**src/rtl/axis_fifo_wr_arbiter.sv**
```systemverilog
// rtl/axis_fifo_wr_arbiter.sv - packet-granular round-robin arbiter for one FIFO write port
//
// Purpose:
//   Shares the write port of a synchronous FIFO (data + last flag) between two
//   AXI-Stream sources. A grant is held from the first beat of a packet until
//   the beat carrying tlast, so packets from the two sources never interleave.
//   Ties in IDLE are broken by a priority pointer that moves to the other port
//   after every completed packet.
//
// Optional feature (macro AXIS_ARB_PKT_LIMIT_EN):
//   Defined   : an 8-bit beat counter truncates packets at MAX_BEATS beats,
//               forcing fifo_din_last on the last allowed beat and setting the
//               sticky trunc_err flag. The rest of the source's beats are then
//               arbitrated as a new packet.
//   Undefined : no counter, trunc_err tied low, packets pass unmodified.
//
// Ports:
//   clk, rst                   clock, synchronous active-high reset
//   s0_tdata/tvalid/tlast      port 0 AXIS input,  s0_tready output
//   s1_tdata/tvalid/tlast      port 1 AXIS input,  s1_tready output
//   fifo_wr_en, fifo_din,      FIFO write strobe, data and last flag
//   fifo_din_last
//   fifo_full                  FIFO full flag (stalls the owning port)
//   grant                      registered one-hot owner (01 port 0, 10 port 1)
//   trunc_err                  sticky packet-truncation flag
module axis_fifo_wr_arbiter #(
  parameter int WIDTH     = 8,
  parameter int MAX_BEATS = 16
) (
  input  logic             clk,
  input  logic             rst,
  input  logic [WIDTH-1:0] s0_tdata,
  input  logic             s0_tvalid,
  input  logic             s0_tlast,
  output logic             s0_tready,
  input  logic [WIDTH-1:0] s1_tdata,
  input  logic             s1_tvalid,
  input  logic             s1_tlast,
  output logic             s1_tready,
  output logic             fifo_wr_en,
  output logic [WIDTH-1:0] fifo_din,
  output logic             fifo_din_last,
  input  logic             fifo_full,
  output logic [1:0]       grant,
  output logic             trunc_err
);

  typedef enum logic [1:0] {
    IDLE = 2'd0,
    OWN0 = 2'd1,
    OWN1 = 2'd2
  } state_t;

  // Legal packet-length range for the guard.
  localparam bit MAX_BEATS_OK = (MAX_BEATS >= 1) && (MAX_BEATS <= 255);

  state_t           state_q, state_d;
  logic             ptr_q, ptr_d;       // 0: port 0 wins a tie, 1: port 1 wins
  logic [1:0]       grant_q, grant_d;

  logic             own_any;
  logic             sel_valid;
  logic             sel_last;
  logic [WIDTH-1:0] sel_data;
  logic             accept;
  logic             limit_hit;
  logic             pkt_end;

  // Steer the owning port onto a common set of signals.
  always_comb begin
    sel_valid = 1'b0;
    sel_last  = 1'b0;
    sel_data  = '0;
    case (state_q)
      OWN0: begin
        sel_valid = s0_tvalid;
        sel_last  = s0_tlast;
        sel_data  = s0_tdata;
      end
      OWN1: begin
        sel_valid = s1_tvalid;
        sel_last  = s1_tlast;
        sel_data  = s1_tdata;
      end
      default: ;
    endcase
  end

  assign own_any = (state_q == OWN0) || (state_q == OWN1);
  // tready is !fifo_full while owning, so a beat is accepted exactly when the
  // owner is valid and the FIFO has room.
  assign accept  = own_any && sel_valid && !fifo_full;
  // A packet ends on its tlast beat or on a beat cut short by the length guard.
  assign pkt_end = accept && (sel_last || limit_hit);

`ifdef AXIS_ARB_PKT_LIMIT_EN
  localparam logic [7:0] LAST_BEAT_IDX = 8'(MAX_BEATS - 1);

  logic [7:0] beat_cnt_q, beat_cnt_d;
  logic       trunc_q, trunc_d;

  // beat_cnt_q holds the number of beats already accepted in this grant, so
  // the MAX_BEATS-th beat is the one seen while the count is MAX_BEATS-1.
  assign limit_hit = MAX_BEATS_OK && (beat_cnt_q == LAST_BEAT_IDX);

  always_comb begin
    beat_cnt_d = beat_cnt_q;
    trunc_d    = trunc_q;
    if (!own_any) begin
      beat_cnt_d = '0;
    end else if (accept) begin
      beat_cnt_d = beat_cnt_q + 8'd1;
    end
    if (accept && limit_hit && !sel_last) begin
      trunc_d = 1'b1;
    end
  end

  always_ff @(posedge clk) begin
    if (rst) begin
      beat_cnt_q <= '0;
      trunc_q    <= 1'b0;
    end else begin
      beat_cnt_q <= beat_cnt_d;
      trunc_q    <= trunc_d;
    end
  end

  assign trunc_err = trunc_q;
`else
  assign limit_hit = 1'b0;
  // Constant 0; MAX_BEATS only matters when the guard is built.
  assign trunc_err = 1'b0 && MAX_BEATS_OK;
`endif

  // State register.
  always_ff @(posedge clk) begin
    if (rst) begin
      state_q <= IDLE;
      ptr_q   <= 1'b0;
      grant_q <= 2'b00;
    end else begin
      state_q <= state_d;
      ptr_q   <= ptr_d;
      grant_q <= grant_d;
    end
  end

  // Next-state logic.
  always_comb begin
    state_d = state_q;
    ptr_d   = ptr_q;
    case (state_q)
      IDLE: begin
        if (s0_tvalid && s1_tvalid) begin
          state_d = ptr_q ? OWN1 : OWN0;
        end else if (s0_tvalid) begin
          state_d = OWN0;
        end else if (s1_tvalid) begin
          state_d = OWN1;
        end
      end
      OWN0: begin
        if (pkt_end) begin
          state_d = IDLE;
          ptr_d   = 1'b1;
        end
      end
      OWN1: begin
        if (pkt_end) begin
          state_d = IDLE;
          ptr_d   = 1'b0;
        end
      end
      default: begin
        state_d = IDLE;
      end
    endcase
  end

  // grant is kept as its own register so it is a clean flop output.
  assign grant_d = {state_d == OWN1, state_d == OWN0};
  assign grant   = grant_q;

  // Output logic. Nothing here depends on tvalid except the write strobe,
  // so there is no tvalid-to-tready path.
  always_comb begin
    s0_tready     = 1'b0;
    s1_tready     = 1'b0;
    fifo_wr_en    = 1'b0;
    fifo_din      = '0;
    fifo_din_last = 1'b0;
    case (state_q)
      OWN0: s0_tready = !fifo_full;
      OWN1: s1_tready = !fifo_full;
      default: ;
    endcase
    if (own_any) begin
      fifo_wr_en    = accept;
      fifo_din      = sel_data;
      fifo_din_last = sel_last || limit_hit;
    end
  end

endmodule

```
**config.mk**
```make
export PLATFORM = asap7
export DESIGN_NAME = axis_fifo_wr_arbiter
export DESIGN_NICKNAME = d
export VERILOG_FILES = /design/src/rtl/axis_fifo_wr_arbiter.sv
export SDC_FILE = /design/constraint.sdc
export NUM_CORES = 1
export LEC_CHECK = 0
export BUFFER_PORTS_ARGS = -buffer_cell BUFx2_ASAP7_75t_R
export CAP_MARGIN = 20
export CORE_AREA = 0.5 0.5 4.6 4.8
export CORNER = TC
export CTS_CLUSTER_DIAMETER = 30
export DETAILED_ROUTE_END_ITERATION = 8
export DIE_AREA = 0 0 5.1 5.3
export PLACE_DENSITY = 0.66
export SETUP_SLACK_MARGIN = 20.0
export SYNTH_ARGS = -nofsm -noshare
export SYNTH_HDL_FRONTEND = slang
export SYNTH_SLANG_ARGS = --single-unit
```
**constraint.sdc**
```tcl
# times in ps, capacitances in fF
create_clock -name clk -period 270 [get_ports clk]
set_clock_uncertainty 15 [all_clocks]
set_input_delay 40.5 -clock clk [delete_from_list [all_inputs] [get_ports clk]]
set_output_delay 40.5 -clock clk [all_outputs]
set_load 5 [all_outputs]
```
==> results.py <==
metrics = {
    "global_route": {
        "grtUsageTotal_pct": 6.00,
        "gr-usage-m2_pct": 12.9,
        "busiest_layer": "M2",
        "first_global_vias": 523,
        "grt_max_degree": 9,
        "grt_pass1_wl_um": 197,
        "grt_overflow": 0,
        "grt_use_m4_pct": 4.07,
        "grtUsagem3_pct": 10.5,
    },
    "clock_network": {
        "cts_tree": "done",
        "cts.path.max_buffers": 2,
        "cts-buffers-inserted": 3,
        "cts_sinks": 3,
        "hold_buffers": 0,
        "root_buffer": "BUFx2",
        "htreeDepth": 1,
        "clk_latency_ps": 34,
        "clk_pin_slew_ps": 10,
    },
    "layout": {
        "finalNetCount": 107,
        "fin_util_pct": 57.2,
        "antenna_cells": 0,
        "final_common_cell": "BUFx2",
        "final_cell_mix": "BUFx2, AO22x2, BUFx6f",
        "area_growth_pct": 95.2,
        "fin_area_um2": 9.39,
        "layout-drive-gt1-share_pct": 71.1,
    },
    "place": {
        "port_buffers": 36,
        "hpwl_um": 105,
        "gp_congestion": 0.472,
        "place_area_um2": 7.95,
    },
    "worst_setup_path": {
        "critical_path_arrival_ps": 198,
        "endpoint_kind": "primary output",
        "cp-start-kind": "register",
        "criticalPathCategory": "reg2out",
        "crit_fanout": 8,
        "worstPathRequired_ps": 215,
    },
    "timing": {
        "fin_crit_ps": 254,
        "timing.setup.tns_ps": 0,
        "tightest_slew_ps": 47.2,
        "hold_violations": 0,
        "report.final.slew_viol_count": 0,
        "fmax_mhz": 3940,
        "min_period_over_period_pct": 93.9,
        "setup_viol": 0,
        "hold_ws_ps": 3.46,
        "rsz0062_at_grt": "true",
        "relSlewSlack_pct": 85.3,
    },
    "die": {
        "die-area_um2": 27.0,
        "rows": 15,
        "die_x_um": 5.10,
        "io_pins": 38,
        "start_util_pct": 29.3,
        "fp.dieH_um": 5.30,
        "coreArea_um2": 16.4,
    },
    "pwr": {
        "p_comb_share_pct": 56.9,
        "clockPowerShare_pct": 23.4,
        "p_seq_share_pct": 19.6,
        "switchingPower_uw": 34.4,
        "power_per_cell_area_mw_per_mm2": 9760,
        "netSwitchingFraction_pct": 37.6,
        "p_int_uw": 57.2,
        "peakVddDrop_v": 0.00238,
        "cellLeakagePower_uw": 0.00960,
    },
    "logic_synthesis": {
        "ys_seq_elements": 3,
        "netlist_instances": 43,
        "syn_nets": 66,
        "synth.avg_cell_area_um2": 0.112,
        "synth_cell_types": 20,
        "synth_warnings": 1,
        "yosysSeqAreaShare_pct": 18.2,
        "syn_area_um2": 4.81,
    },
    "detailed_routing": {
        "routedWlPerCell_um": 1.22,
        "wl_um": 138,
        "vias_per_cell": 5.06,
        "drt-initial-drc-count": 0,
        "drc": 0,
        "vias": 572,
        "drt_pass1_iterations": 1,
        "detail-route-antenna-nets": 0,
    },
    "outcome": {
        "run_status": "completed",
    },
    "worst_hold_path": {
        "hold_class": "in2reg",
    },
    "job": {
        "cap_violations": 0,
    },
}
-- worst paths after layout --
| path | end | slack (ps) | depth (start not counted) | startpoint |
|---|---|---|---|---|
| hold reg to reg | ptr_q$_SDFFE_PP0P_ | 48 | 1 | ptr_q$_SDFFE_PP0P_ |
| hold / removal | ptr_q$_SDFFE_PP0P_ | 3 | 2 | rst |
| setup reg to reg | grant[0]$_SDFF_PP0_ | 63 | 4 | grant[1]$_SDFF_PP0_ |
| setup / recovery | fifo_din[6] | 16 | 4 | grant[0]$_SDFF_PP0_ |
-- final cells by class --
class,count,area [um2]
Multi-Input combinational cell,28,3.31
Sequential cell,3,0.904
Inverter,8,0.452
Tie cell,1,0.0437
Fill cell,101,7.01
Tap cell,30,0.875
Clock buffer,4,0.292
Timing Repair Buffer,39,3.51
-- metrics by stage --
stage / std cells / total power (uW) / worst slack (ps)
floorplan: 43 / 45.8 / 56.2
global placement: 106 / 57.0 / 29.9
detailed placement: 106 / 57.1 / 30.4
CTS: 113 / 86.1 / 15.0
global route: 113 / 94.1 / 10.6
finish: 113 / 91.6 / 16.4
-- power groups by stage --
| stage | clock (uW) | combinational, uW | sequential [uW] |
|---|---|---|---|
| floorplan | 0 | 30.1 | 15.8 |
| global route | 22.1 | 53.8 | 18.1 |
| finish | 21.5 | 52.1 | 18.0 |
| detailed placement | 0 | 38.9 | 18.2 |
| global placement | 0 | 38.9 | 18.1 |
| CTS | 21.5 | 46.7 | 18.0 |
-- synthesized netlist by cell type --
library cell / count / area share [%]
TIELOx1: 1 / 0.91
AO22x1: 8 / 22
AND3x1: 4 / 7.3
AOI21x1: 2 / 4.8
INVx5: 1 / 2.1
BUFx6f: 2 / 6.1
AO21x1: 1 / 1.8
AND4x1: 1 / 2.1
INVx1: 6 / 5.5
AND5x1: 1 / 2.4
AND2x2: 2 / 3.6
NAND2x1: 1 / 1.8
DFFHQNx1: 3 / 18
BUFx2: 1 / 1.5
OR3x1: 4 / 7.3
OA21x2: 1 / 2.1
AOI211x1: 1 / 3.6
INVx4: 1 / 1.8
AO221x1: 1 / 3.0
AO21x2: 1 / 2.1
-- sequential cells by signal (all words and copies together) (netlist names) --
| signal | flops |
|---|---|
| grant | 2 |
| ptr_q | 1 |
-- routing by layer --
layer / vias up / routed length [um]
M1: 234 / -
M2: 265 / 44
M3: 59 / 62
M4: 14 / 22
M5: 0 / 8
M6: 0 / 0
M7: - / 0
-- critical path, stage by stage (launching register included) --
cell      delay [ps]
DFFHQNx2          76
INVx4             17
AND2x4            25
AO22x2            25
BUFx6f            19
-- timing repair --
item,in CTS,in global routing
endpoints found under the hold margin,0,0
pin swaps,11,4
endpoints found under the setup margin,10,11
gates resized for setup,21,18
setup buffers,3,0
-- kinds of logic (layout without fill, tap and decap cells) --
family | count (synthesis) | count (layout) | share of synthesized area, %
AOI/OAI and AO/OA | 15 | 15 | 39.4
and+or+nand+nor | 13 | 13 | 24.5
buffers and inverters | 11 | 51 | 17.0
DFF | 3 | 3 | 18.2
other | 1 | 1 | 0.909
Note: power is estimated with default switching activity, not from simulation.
